$ cat src/rtl/key_scan_pkg.sv
// Shared types and helpers for the key matrix scanner.
//   scan_state_t    : scan FSM encodings
//   EVT_* positions : bit layout of the single-entry event register {key, pressed}
//   clog2_min1      : counter width helper (never returns less than 1)
package key_scan_pkg;

    typedef enum logic [2:0] {
        ST_IDLE,
        ST_DRIVE,
        ST_SAMPLE,
        ST_UPDATE,
        ST_NEXT
    } scan_state_t;

    // Event register layout: pressed flag in bit 0, key index above it.
    localparam int unsigned EVT_PRESSED_POS = 0;
    localparam int unsigned EVT_KEY_LSB     = 1;

    // Bits needed to hold 0..value-1, at least 1.
    function automatic int unsigned clog2_min1(input int unsigned value);
        int unsigned width;
        width = 1;
        while ((64'd1 << width) < 64'(value)) begin
            width = width + 1;
        end
        return width;
    endfunction

endpackage

$ cat src/rtl/scan_settle_timer.sv
// Row settle timer: loadable down-counter that stops at zero.
//   i_clk, i_rst_n : clock, async active-low reset
//   i_load         : load iv_load_val (takes priority over counting)
//   i_run          : decrement while non-zero
//   o_done_c       : combinational, high while the count is zero
module scan_settle_timer #(
    parameter int unsigned p_WIDTH = 3
) (
    input  logic               i_clk,
    input  logic               i_rst_n,
    input  logic               i_load,
    input  logic [p_WIDTH-1:0] iv_load_val,
    input  logic               i_run,
    output logic               o_done_c
);

    logic [p_WIDTH-1:0] cnt_q;

    always_ff @(posedge i_clk or negedge i_rst_n) begin
        if (!i_rst_n) begin
            cnt_q <= '0;
        end else if (i_load) begin
            cnt_q <= iv_load_val;
        end else if (i_run && (cnt_q != '0)) begin
            cnt_q <= cnt_q - p_WIDTH'(1);
        end
    end

    assign o_done_c = (cnt_q == '0);

endmodule

$ cat src/rtl/key_matrix_scanner.sv
// Row-by-row key matrix scanner with per-key debounce counters sharing one
// update datapath. Debounced edges leave as single events on a valid/ready port.
//   i_clk, i_rst_n : clock, async active-low reset
//   i_en           : scan enable
//   ov_row         : active-low row drive (one-cold while scanning)
//   iv_col         : active-low column sense, pre-synchronised
//   o_valid/i_ready: event handshake; ov_key = row*p_COLS+col, o_pressed = polarity
//   ov_state       : debounced key bitmap
module key_matrix_scanner
    import key_scan_pkg::*;
#(
    parameter int unsigned p_ROWS          = 4,
    parameter int unsigned p_COLS          = 4,
    parameter int unsigned p_CNT_WIDTH     = 3,
    parameter int unsigned p_SETTLE_CYCLES = 8,
    parameter int unsigned p_KEY_WIDTH     = 4
) (
    input  logic                     i_clk,
    input  logic                     i_rst_n,
    input  logic                     i_en,
    output logic [p_ROWS-1:0]        ov_row,
    input  logic [p_COLS-1:0]        iv_col,
    output logic                     o_valid,
    input  logic                     i_ready,
    output logic [p_KEY_WIDTH-1:0]   ov_key,
    output logic                     o_pressed,
    output logic [p_ROWS*p_COLS-1:0] ov_state
);

    localparam int unsigned KEYS     = p_ROWS * p_COLS;
    localparam int unsigned ROW_W    = clog2_min1(p_ROWS);
    localparam int unsigned COL_W    = clog2_min1(p_COLS);
    localparam int unsigned SETTLE_W = clog2_min1(p_SETTLE_CYCLES);
    localparam int unsigned EVT_W    = p_KEY_WIDTH + 1;

    scan_state_t              state_q, state_nxt;
    logic [ROW_W-1:0]         row_q, row_nxt;
    logic [COL_W-1:0]         col_q, col_nxt;
    logic [p_COLS-1:0]        sample_q;
    logic [p_CNT_WIDTH-1:0]   cnt_q [KEYS];
    logic [p_ROWS-1:0]        row_drv_nxt;
    logic [EVT_W-1:0]         evt_q, evt_nxt;
    logic                     valid_nxt;
    logic                     tmr_load;
    logic                     tmr_done_c;
    logic                     commit;
    logic [p_KEY_WIDTH-1:0]   key_idx;
    logic                     sample_bit;
    logic                     stable_bit;
    logic [p_CNT_WIDTH-1:0]   cnt_cur;
    logic [p_CNT_WIDTH-1:0]   cnt_new;
    logic                     flip;

    // Settle timer: loaded on entry to DRIVE so DRIVE lasts p_SETTLE_CYCLES cycles.
    scan_settle_timer #(
        .p_WIDTH (SETTLE_W)
    ) u_settle (
        .i_clk       (i_clk),
        .i_rst_n     (i_rst_n),
        .i_load      (tmr_load),
        .iv_load_val (SETTLE_W'(p_SETTLE_CYCLES - 1)),
        .i_run       (state_q == ST_DRIVE),
        .o_done_c    (tmr_done_c)
    );

    // FSM state register.
    always_ff @(posedge i_clk or negedge i_rst_n) begin
        if (!i_rst_n) begin
            state_q <= ST_IDLE;
            row_q   <= '0;
            col_q   <= '0;
        end else begin
            state_q <= state_nxt;
            row_q   <= row_nxt;
            col_q   <= col_nxt;
        end
    end

    // Next-state logic; an UPDATE only commits when no event is left stranded.
    always_comb begin
        state_nxt = state_q;
        row_nxt   = row_q;
        col_nxt   = col_q;
        tmr_load  = 1'b0;
        commit    = 1'b0;
        if (!i_en) begin
            state_nxt = ST_IDLE;
        end else begin
            case (state_q)
                ST_IDLE: begin
                    state_nxt = ST_DRIVE;
                    row_nxt   = '0;
                    tmr_load  = 1'b1;
                end
                ST_DRIVE: begin
                    if (tmr_done_c) begin
                        state_nxt = ST_SAMPLE;
                    end
                end
                ST_SAMPLE: begin
                    state_nxt = ST_UPDATE;
                    col_nxt   = '0;
                end
                ST_UPDATE: begin
                    if (!o_valid || i_ready) begin
                        commit = 1'b1;
                        if (col_q == COL_W'(p_COLS - 1)) begin
                            state_nxt = ST_NEXT;
                        end else begin
                            col_nxt = col_q + COL_W'(1);
                        end
                    end
                end
                ST_NEXT: begin
                    state_nxt = ST_DRIVE;
                    tmr_load  = 1'b1;
                    row_nxt   = (row_q == ROW_W'(p_ROWS - 1)) ? '0 : row_q + ROW_W'(1);
                end
                default: begin
                    state_nxt = ST_IDLE;
                end
            endcase
        end
    end

    // Shared debounce datapath for the key currently addressed by row/col.
    assign key_idx    = p_KEY_WIDTH'(row_q) * p_KEY_WIDTH'(p_COLS) + p_KEY_WIDTH'(col_q);
    assign sample_bit = sample_q[col_q];
    assign stable_bit = ov_state[key_idx];
    assign cnt_cur    = cnt_q[key_idx];

    always_comb begin
        cnt_new = '0;
        flip    = 1'b0;
        if (sample_bit != stable_bit) begin
            if (cnt_cur == {p_CNT_WIDTH{1'b1}}) begin
                flip = 1'b1;
            end else begin
                cnt_new = cnt_cur + p_CNT_WIDTH'(1);
            end
        end
    end

    // Single-entry event register; a same-cycle commit replaces an accepted event.
    always_comb begin
        valid_nxt = o_valid;
        evt_nxt   = evt_q;
        if (commit && flip) begin
            valid_nxt                               = 1'b1;
            evt_nxt[EVT_KEY_LSB +: p_KEY_WIDTH]     = key_idx;
            evt_nxt[EVT_PRESSED_POS]                = sample_bit;
        end else if (o_valid && i_ready) begin
            valid_nxt = 1'b0;
        end
    end

    // Row drive follows the next state so ov_row is registered yet aligned with it.
    always_comb begin
        row_drv_nxt = '1;
        if ((state_nxt == ST_DRIVE) || (state_nxt == ST_SAMPLE) || (state_nxt == ST_UPDATE)) begin
            row_drv_nxt = ~({{(p_ROWS-1){1'b0}}, 1'b1} << row_nxt);
        end
    end

    // Datapath and output registers.
    always_ff @(posedge i_clk or negedge i_rst_n) begin
        if (!i_rst_n) begin
            ov_row   <= '1;
            sample_q <= '0;
            ov_state <= '0;
            o_valid  <= 1'b0;
            evt_q    <= '0;
            for (int unsigned k = 0; k < KEYS; k++) begin
                cnt_q[k] <= '0;
            end
        end else begin
            ov_row  <= row_drv_nxt;
            o_valid <= valid_nxt;
            evt_q   <= evt_nxt;
            if (state_q == ST_SAMPLE) begin
                sample_q <= ~iv_col;
            end
            if (commit) begin
                cnt_q[key_idx] <= cnt_new;
                if (flip) begin
                    ov_state[key_idx] <= sample_bit;
                end
            end
        end
    end

    assign ov_key    = evt_q[EVT_KEY_LSB +: p_KEY_WIDTH];
    assign o_pressed = evt_q[EVT_PRESSED_POS];

endmodule

$ cat config.mk
export PLATFORM = asap7
export DESIGN_NAME = key_matrix_scanner
export DESIGN_NICKNAME = d
export VERILOG_FILES = /design/src/rtl/key_scan_pkg.sv /design/src/rtl/scan_settle_timer.sv /design/src/rtl/key_matrix_scanner.sv
export SDC_FILE = /design/constraint.sdc
export NUM_CORES = 1
export LEC_CHECK = 0
export ABC_AREA = 0
export ABC_CLOCK_PERIOD_IN_PS = 580
export CAP_MARGIN = 20
export CORE_UTILIZATION = 45
export CORNER = WC
export DETAILED_ROUTE_END_ITERATION = 8
export DONT_BUFFER_PORTS = 1
export SLEW_MARGIN = 0
export SYNTH_ARGS = -nofsm -noshare
export SYNTH_HDL_FRONTEND = slang
export SYNTH_SLANG_ARGS = --single-unit
$ cat constraint.sdc
# times in ps, capacitances in fF
create_clock -name i_clk -period 580 [get_ports i_clk]
set_clock_uncertainty 15 [all_clocks]
set_input_delay 58 -clock i_clk [delete_from_list [all_inputs] [get_ports i_clk]]
set_output_delay 58 -clock i_clk [all_outputs]
set_load 5 [all_outputs]
==> qor.csv, run 1 <==
metric,value,unit
nets,690,
rsz0062_at_grt,true,
mappedNetlistArea,73.99,µm²
critPathLaunch,col_q[0]$_DFFE_PN0P_,
crit_path_max_fanout,18,
first_global_vias,4866,
io-pin-count,34,
synth_cell_types,36,
drt_pass1_iterations,4,
fp.dieArea,219.7,µm²
post_synth_inst_count,535,
ys_top_cells_by_area,"DFFASRHQNx1 (45%), NAND2x1 (7.6%), AND3x1 (5.2%), OA211x2 (5.2%), AO21x1 (4.7%)",
post-synth-top-area-cell,DFFASRHQNx1,
grt_start_max_net_pins,62,
clock-sinks,88,
root_buffer,BUFx4,
power,0.4071,mW
gp_congestion,0.5601,
final-hold-violation-count,0,
synth_comb_area_leader,simple AND/OR/NAND/NOR gates,
grt_first_pass_wirelength,2620,µm
route.antenna.remaining_nets,0,
fp-row-count,47,
layout_cell_share_with_drive_strength_beyond_1,0.2682,
worstHoldPathType,in -> async,
finalCriticalPeriod,572.9,ps
drt-initial-drc-count,215,
power_report.internal_total,0.2326,mW
ys_seq_area_frac,0.4508,
gr-total-overflow,0,
synth.most_common_cell,DFFASRHQNx1,
power_switching,0.1735,mW
clock_latency,96,ps
footprint_of_the_multi_input_gates,35.08,µm²
drc,0,
fin_crit_sh,0.9878,
synth_simple_gate_area_share,0.2566,
synth_top_area_frac,0.4508,
register_bit_count_reported_by_yosys,88,
crit_path_end_kind,flip-flop,
cts.reportedPaths.clkPinSlew,41,ps
starting_density_of_the_core,0.4575,
outcome,"finished, final reports clean",
startpoint_of_the_worst_register_to_register_path,col_q[0]$_DFFE_PN0P_,
numPortBuffers,0,
area_growth,16.99,%
startpoint_type,flip-flop,
final-setup-viol-count,0,
synth-main-ff-cell,DFFASRHQNx1,
die-width,14.82,µm
postPlaceCellArea,81.63,µm²
cts_tree,built,
crit_end,cnt_q[41]$_DFFE_PN0P_,
seq_power_share,0.307,
place.detailed.hpwl,1206,µm
detailroute.via_count,5470,
route.detailed.vias_per_inst,7.013,
coreArea,161.7,µm²
tightest_slew,185.1,ps
maxCapViolations,0,
swShare,0.4263,
avgRoutedWirePerCell,2.168,µm
final_design_area_no_fill,86.56,µm²
worstPathArrival,623,ps
synth_compound_gate_area_share,0.2079,
share_clk_of_total_power,0.191,
power.combinational.fraction,0.502,
fillers,905,
path_class,reg -> reg,
r2r_cells,10,
postSynthAreaPerCell,0.1383,µm²
timing.slew.headroom,0.4215,
die_height,14.82,µm
grt_util_all_layers,0.09410,
cts_buffers,9,
post_synth_most_frequent_cells,"DFFASRHQNx1 (88), INVx1 (73), NAND2x1 (64), AND3x1 (44), AO21x1 (40)",
r2r-end,cnt_q[41]$_DFFE_PN0P_,
timing.critical_path.required,630,ps
synth_fa_ha_area_frac,0,
h-tree-depth,3,
seq_area,33.36,µm²
timing_max_transition_violations_final,0,
power.density_cell_area,4703,nW/µm²
cellLeakagePower,975.6,nW
share_of_synthesized_registers_carrying_an_async_set_or_reset,1.000,
ff2ff_setup_slack,7,ps
number_of_buffers_on_the_longest_clock_path,2,
worst_case_vdd_ir_drop,2.049,mV
finalWirelength,1691,µm
synth-xor-area-share,0.002167,
max_clock_freq,1.745,GHz
ys_warn_count,1,
num_antenna_cells,0,
final cells by class:
cell class	instances	share of cell area
Clock inverter	5	0.004548
Tap cell	94	0.03167
Sequential cell	88	0.3854
Inverter	73	0.03689
Clock buffer	10	0.01263
Tie cell	88	0.04447
Timing Repair Buffer	75	0.07916
Multi-Input combinational cell	347	0.4053
cells by family (layout without fill, tap and decap cells):
kind of cell / count (synthesis) / after routing
buffers and inverters: 100 / 163
DFF: 88 / 88
other: 1 / 88
and+or+nand+nor: 206 / 207
AOI/OAI and AO/OA: 139 / 139
xor gates and xnor gates: 1 / 1
critical path, stage by stage, from the launching register on:
cell and delay, ps:
DFFASRHQNx1 101, BUFx3 65, NAND2x1 21, OA211x2 59, OA33x2 67, AOI21x1 30, BUFx3 37, NOR2x2 23
AO21x2 55, BUFx3 41, OAI21x1 20
power groups by stage:
stage	Sequential (mW)	Combinational, mW	Clock [mW]
4_1_cts	0.125	0.186	0.0789
2_1_floorplan	0.128	0.154	0
3_5_place_dp	0.129	0.173	0
6_report	0.125	0.204	0.0779
3_3_place_gp	0.129	0.172	0
5_1_grt	0.125	0.213	0.0836
flip-flops by register name (all words and copies together) (netlist names):
signal and flops:
cnt_q 48, ov_state 16, evt_q 5, ov_row 4
sample_q 4, state_q 3, u_settle.cnt_q 3, col_q 2
row_q 2, o_valid 1
routing by layer:
metal  global-route usage  routed length (µm)  up-vias
M3                 0.1795                 809      323
M5                0.02678                  38        0
M4                0.01675                 159       33
M7                      0                   0        -
M2                 0.2386                 684     3092
M1                      -                   -     2022
M6                      0                   0        0
per-stage QoR:
| step | worst slack [ps] | hold slack, ps | util | instances | setup TNS [ps] |
|---|---|---|---|---|---|
| global route | -5.451 | 3.870 | 0.5353 | 780 | -25.84 |
| CTS | 4.236 | 8.743 | 0.5282 | 776 | 0 |
| detailed placement | -0.2452 | 18.43 | 0.5048 | 736 | -0.2452 |
| floorplan | 26.58 | 0.1576 | - | 622 | 0 |
| global placement | 3.387 | 16.78 | 0.5048 | 736 | 0 |
| finish | 7.067 | 4.048 | 0.5353 | 780 | 0 |
worst min path at each step:
stage,from,to,slack [ps],cells after the start
global route,i_rst_n,ov_state[2]$_DFFE_PN0P_,4,3
CTS,i_rst_n,state_q[0]$_DFF_PN0_,9,3
global placement,i_rst_n,ov_row[1]$_DFF_PN1_,17,0
finish,i_rst_n,ov_state[2]$_DFFE_PN0P_,4,3
detailed placement,i_rst_n,cnt_q[39]$_DFFE_PN0P_,18,0
floorplan,i_rst_n,ov_row[0]$_DFF_PN1_,0.2,0
what timing repair did:
action                                  CTS  global route
gates cloned                              1             2
hold endpoints to repair                102             0
setup buffers                             2             3
hold buffers                             22             0
pin swaps                                 0             2
endpoints found under the setup margin   28            64
placed cells by master (no fill, tap or decap), types with 2 or more instances in the layout:
master | netlist | layout
DFFASRHQNx1 | 88 | 88
TIEHIx1 | 1 | 88
INVx1 | 73 | 73
NAND2x1 | 64 | 64
BUFx2 | 11 | 50
AND3x1 | 44 | 41
AO21x1 | 40 | 39
OA211x2 | 33 | 33
NOR2x1 | 30 | 29
OA21x2 | 18 | 18
OR3x1 | 17 | 17
OAI21x1 | 15 | 15
OR2x2 | 14 | 13
AOI21x1 | 13 | 13
BUFx3 | 10 | 13
AND2x2 | 12 | 11
OAI22x1 | 11 | 11
BUFx4 | 0 | 9
BUFx6f | 2 | 6
AND5x1 | 5 | 5
OR4x1 | 4 | 4
OA33x2 | 4 | 4
OR5x1 | 4 | 4
AND3x2 | 0 | 3
AND2x4 | 2 | 3
NOR3x1 | 3 | 3
INVx3 | 0 | 3
BUFx12f | 3 | 3
NOR2x2 | 1 | 2
AND4x1 | 3 | 2
NAND2x2 | 1 | 2
INVx4 | 0 | 2
BUFx8 | 0 | 2
BUFx4f | 1 | 2
Note: power is estimated with default switching activity, not from simulation.
==> run 2, diff against run 1 <==
ABC_CLOCK_PERIOD_IN_PS = 520   (was 580)
clock period = 520 ps   (was 580 ps; I/O delays follow)
==> run 2 against run 1 <==
Compared with the run above: the flow now finishes with violations (setup timing); critical endpoint is now cnt_q[40]$_DFFE_PN0P_; sequential power rose by 12%; combinational power is 30% higher; register-to-register slack got worse by 49 ps; maximum frequency is 1.9% higher.
==> qor.csv, run 2 (synthesis gave the netlist of run 1 again) <==
metric,value,unit
outcome,"complete, but fails checks",
violations,setup timing,
route.antenna.remaining_nets,0,
largest_register_ffs,48,
cts_tree,built,
numPortBuffers,0,
power.combinational.fraction,0.546,
cellLeakagePower,1078,nW
crit_path_max_fanout,8,
drt_pass1_iterations,4,
biggestRegsByFlops,"cnt_q: 48 flops, ov_state: 16 flops, evt_q: 5 flops",
ff2ff_setup_slack,-42,ps
avgRoutedWirePerCell,2.227,µm
first_global_vias,5010,
fin_crit_sh,1.081,
die_height,14.82,µm
clock-sinks,88,
gr-total-overflow,0,
root_buffer,BUFx4,
num_antenna_cells,0,
area_growth,22.07,%
worst_case_vdd_ir_drop,2.143,mV
crit_slowest_cell,DFFASRHQNx1,
crit_path_end_kind,flip-flop,
timing.critical_path.mode_cell,BUFx6f,
h-tree-depth,3,
fp.dieArea,219.7,µm²
final-hold-violation-count,0,
route.detailed.vias_per_inst,7.047,
worstHoldPathType,in -> reg,
timing_max_transition_violations_final,0,
drt-initial-drc-count,115,
seq_power_share,0.287,
buffers_and_inverters_on_the_worst_path,3,
share_clk_of_total_power,0.167,
fillers,887,
finalCriticalPeriod,562.1,ps
finalWirelength,1813,µm
final-setup-viol-count,70,
path_cells,BUFx6f > BUFx12f > NAND2x1 > OA211x2 > OA33x2 > AOI21x1 > OR2x6 > BUFx6f > AND2x4 > OA21x2,
critPathMaxStageDelay,98,ps
r2r_cells,10,
cts.reportedPaths.clkPinSlew,39,ps
hp-start,i_ready,
starting_density_of_the_core,0.4575,
timing.critical_path.max_delay_family,compound AO/OA/AOI/OAI gates,
grt_first_pass_wirelength,2736,µm
startpoint_of_the_worst_register_to_register_path,col_q[0]$_DFFE_PN0P_,
drc,0,
r2r-end,cnt_q[40]$_DFFE_PN0P_,
die-width,14.82,µm
worstPathArrival,614,ps
setup_tns,-2282,ps
io-pin-count,34,
power_switching,0.2044,mW
gp_congestion,0.5677,
nets,725,
startpoint_type,flip-flop,
clock_latency,96,ps
min_path_cells,4,
tightest_slew,213.1,ps
power_report.internal_total,0.2815,mW
min_delay_worst_endpoint,col_q[0]$_DFFE_PN0P_,
maxCapViolations,0,
number_of_buffers_on_the_longest_clock_path,2,
timing.critical_path.required,572,ps
postPlaceCellArea,83.50,µm²
rsz0062_at_grt,true,
path_class,reg -> reg,
swShare,0.4197,
detailroute.via_count,5736,
place.detailed.hpwl,1233,µm
max_clock_freq,1.779,GHz
grt_start_max_net_pins,83,
fp-row-count,47,
power.density_cell_area,5391,nW/µm²
most-common-layout-cells,"DFFASRHQNx1 (88), TIEHIx1 (88), BUFx2 (78)",
largest_register,cnt_q,
grt_util_all_layers,0.09861,
setup_ws,-42.10,ps
cts_buffers,9,
final_design_area_no_fill,90.32,µm²
timing.slew.headroom,0.3340,
layout_cell_share_with_drive_strength_beyond_1,0.3083,
coreArea,161.7,µm²
## run 2: changes by cell type in the layout (fill, tap and decap cells not counted), sizes merged
cell	change
BUF	+34
AND2	+2
INV	-2
## run 2: layout make-up
type	count	area, µm²	area share
Clock buffer	11	1.064	0.01178
Clock inverter	3	0.2479	0.002744
Inverter	73	3.222	0.03567
Multi-Input combinational cell	349	35.63	0.3945
Sequential cell	88	33.36	0.3693
Tap cell	94	2.741	0.03035
Tie cell	88	3.849	0.04262
Timing Repair Buffer	108	10.21	0.1130
## run 2: what timing repair did
action	4_1_cts	5_1_grt
endpoints found under the setup margin	70	70
hold buffers	25	0
pin swaps	11	30
endpoints found under the hold margin	103	0
cloned	9	2
setup buffers	8	0
## run 2: worst max path at each step
stage / start / endpoint / slack, ps / cells past startpoint
finish: col_q[0]$_DFFE_PN0P_ / cnt_q[40]$_DFFE_PN0P_ / -42 / 10
global route: col_q[0]$_DFFE_PN0P_ / cnt_q[40]$_DFFE_PN0P_ / -51 / 10
CTS: col_q[0]$_DFFE_PN0P_ / ov_state[15]$_DFFE_PN0P_ / -35 / 10
detailed placement: col_q[0]$_DFFE_PN0P_ / cnt_q[37]$_DFFE_PN0P_ / -43 / 9
global placement: col_q[0]$_DFFE_PN0P_ / ov_state[15]$_DFFE_PN0P_ / -43 / 8
floorplan: col_q[0]$_DFFE_PN0P_ / cnt_q[14]$_DFFE_PN0P_ / -25 / 11
## run 2: power by group through the flow
stage	sequential, mW	combinational (mW)	clock [mW]
floorplan	0.143	0.179	0
CTS	0.140	0.257	0.0823
global route	0.140	0.274	0.0871
finish	0.140	0.266	0.0813
global placement	0.144	0.199	0
detailed placement	0.144	0.199	0
## run 2: worst reg2reg max path: stages, from the launching register on
cell,delay [ps]
DFFASRHQNx1,98
BUFx6f,46
BUFx12f,35
NAND2x1,14
OA211x2,55
OA33x2,68
AOI21x1,45
OR2x6,58
BUFx6f,34
AND2x4,34
OA21x2,34
## run 2: stage by stage
step / util / setup WS [ps] / hold WS [ps] / std cells / total power, mW
floorplan: - / -24.88 / -5.842 / 622 / 0.3223
global placement: 0.5163 / -42.82 / 12.90 / 757 / 0.3426
detailed placement: 0.5163 / -43.04 / 11.48 / 757 / 0.3432
CTS: 0.5549 / -34.53 / 10.32 / 812 / 0.4791
global route: 0.5585 / -50.82 / 7.925 / 814 / 0.5011
finish: 0.5585 / -42.10 / 13.34 / 814 / 0.4869
## run 2: layer usage
metal / vias up / track usage / routed length [µm] / share of wire
M7: - / 0 / 0 / 0
M6: 0 / 0 / 0 / 0
M5: 0 / 0.02568 / 36 / 0.020
M4: 39 / 0.02292 / 185 / 0.10
M3: 390 / 0.1907 / 873 / 0.48
M2: 3213 / 0.2440 / 718 / 0.40
M1: 2094 / - / - / -
==> run 3, diff against run 2 <==
CTS_BUF_LIST = BUFx8_ASAP7_75t_R   (was default)
==> run 3 against run 2 <==
Compared with the run above: the run still ends with setup timing unresolved; highest routed layer unchanged; die area stayed put; sequential power is essentially flat; first-iteration DRC count is 46% higher; flip-flop and latch count stayed put; largest cell class unchanged; critical endpoint unchanged; worst hold slack got worse by 8.3 ps; utilization shrank 0.38 points; non-clock buffer count is 13 lower; largest power group unchanged; final area down 0.68%; sequential share of layout area rose by 0.25 points; via count is 0.89% lower; clock power increased by 27%; critical path depth is the same.
==> qor.csv, run 3 (synthesis gave the netlist of run 1 again) <==
metric,value,unit
buffers_and_inverters_on_the_worst_path,3,
fp-row-count,47,
die-width,14.82,µm
biggestRegsByFlops,"cnt_q: 48 flops, ov_state: 16 flops, evt_q: 5 flops",
grt_first_pass_wirelength,2680,µm
drc,0,
h-tree-depth,3,
clock-sinks,88,
root_buffer,BUFx8,
crit_path_end_kind,flip-flop,
drt_pass1_iterations,2,
grt_start_max_net_pins,89,
finalWirelength,1775,µm
gp_congestion,0.5677,
final-setup-viol-count,70,
cts_tree,built,
worst_case_vdd_ir_drop,2.744,mV
gr-total-overflow,0,
startpoint_of_the_worst_register_to_register_path,col_q[0]$_DFFE_PN0P_,
power.density_cell_area,5646,nW/µm²
timing.critical_path.mode_cell,BUFx6f,
clock_latency,79,ps
cts_buffers,9,
grt_util_all_layers,0.09626,
detailedPlace.worstSlack,-43.04,ps
setup_tns,-1455,ps
cts.reportedPaths.clkPinSlew,25,ps
die_height,14.82,µm
rsz0062_at_grt,true,
crit_path_max_fanout,8,
timing.critical_path.required,554,ps
avgRoutedWirePerCell,2.216,µm
violations,setup timing,
most-common-layout-cells,"DFFASRHQNx1 (88), TIEHIx1 (88), INVx1 (74)",
power,0.5065,mW
drt-initial-drc-count,168,
seq_area,33.36,µm²
route.antenna.remaining_nets,0,
grt_most_used_layer,M2,
detailroute.via_count,5685,
fin_crit_sh,1.064,
maxCapViolations,0,
nets,712,
tightest_slew,200.4,ps
global_route.usage.m2,0.2347,
worstHoldPathType,in -> reg,
cellLeakagePower,1070,nW
worstPathArrival,587,ps
startpoint_type,flip-flop,
critPathLaunch,col_q[0]$_DFFE_PN0P_,
r2r-end,cnt_q[40]$_DFFE_PN0P_,
hp-start,i_en,
path_class,reg -> reg,
area_growth,21.24,%
route.detailed.vias_per_inst,7.097,
io-pin-count,34,
final-hold-violation-count,0,
coreArea,161.7,µm²
place.detailed.hpwl,1233,µm
fillers,872,
outcome,"complete, but fails checks",
layout_cell_share_with_drive_strength_beyond_1,0.2885,
r2r_cells,10,
number_of_buffers_on_the_longest_clock_path,2,
timing_max_transition_violations_final,0,
ff2ff_setup_slack,-33,ps
footprint_of_the_multi_input_gates,35.37,µm²
first_global_vias,4947,
crit_slowest_cell,DFFASRHQNx1,
timing.slew.headroom,0.3737,
finalCriticalPeriod,553.4,ps
critPathMaxStageDelay,88,ps
m3_usage_grt,0.1866,
starting_density_of_the_core,0.4575,
min_delay_worst_endpoint,ov_row[1]$_DFF_PN1_,
largest_register,cnt_q,
fp.dieArea,219.7,µm²
numPortBuffers,0,
m4_usage,0.02397,
setup_ws,-33.40,ps
max_clock_freq,1.807,GHz
min_path_cells,3,
largest_register_ffs,48,
path_cells,BUFx6f > BUFx12f > NAND2x1 > OA211x2 > OA33x2 > AOI21x1 > OR2x6 > BUFx6f > AND2x4 > OA21x2,
num_antenna_cells,0,
timing.critical_path.max_delay_family,compound AO/OA/AOI/OAI gates,
hold-worst-slack,5.002,ps
run 3: worst register-to-register path, stage delays in order, from the launching register on:
cell	delay [ps]
DFFASRHQNx1	88
BUFx6f	43
BUFx12f	34
NAND2x1	13
OA211x2	55
OA33x2	68
AOI21x1	45
OR2x6	60
BUFx6f	35
AND2x4	35
OA21x2	35
run 3: through the flow:
step	utilization	area [µm²]	cells
floorplan	-	78.29	622
global placement	0.5163	83.50	757
detailed placement	0.5163	83.50	757
CTS	0.5495	88.87	798
global route	0.5547	89.71	801
finish	0.5547	89.71	801
run 3: timing repair:
item                                    in CTS  in global routing
hold buffers                                14                  0
gates cloned                                 7                  3
pin swaps                                   12                  5
hold endpoints to repair                    95                  0
setup buffers                                6                  0
endpoints found under the setup margin      70                 70
run 3: per-layer routing:
layer | wire length, µm | up-vias
M1 | - | 2068
M2 | 722 | 3232
M3 | 849 | 351
M4 | 164 | 34
M5 | 38 | 0
M6 | 0 | 0
M7 | 0 | -
run 3: final cells by class:
type / count / area share
multi-input combinational: 349 / 0.3943
clock inverter: 5 / 0.003738
timing repair buffer: 95 / 0.1034
tie: 88 / 0.04291
tap: 94 / 0.03055
clock buffer: 9 / 0.01755
inverter: 73 / 0.03575
sequential: 88 / 0.3719
run 3: worst max path at each step:
stage                          endpoint  slack (ps)  cells past startpoint
2_1_floorplan     cnt_q[14]$_DFFE_PN0P_         -25                     11
3_3_place_gp   ov_state[15]$_DFFE_PN0P_         -43                      8
3_5_place_dp      cnt_q[37]$_DFFE_PN0P_         -43                      9
4_1_cts        ov_state[15]$_DFFE_PN0P_         -24                      9
5_1_grt           cnt_q[40]$_DFFE_PN0P_         -44                     10
6_report          cnt_q[40]$_DFFE_PN0P_         -33                     10
run 3: where the power goes:
group | leakage, nW | switching, mW | internal, mW
clock network | 34.3 | 0.0541 | 0.0487
registers | 238 | 0.00569 | 0.135
logic | 798 | 0.145 | 0.118
total | 1070 | 0.205 | 0.301
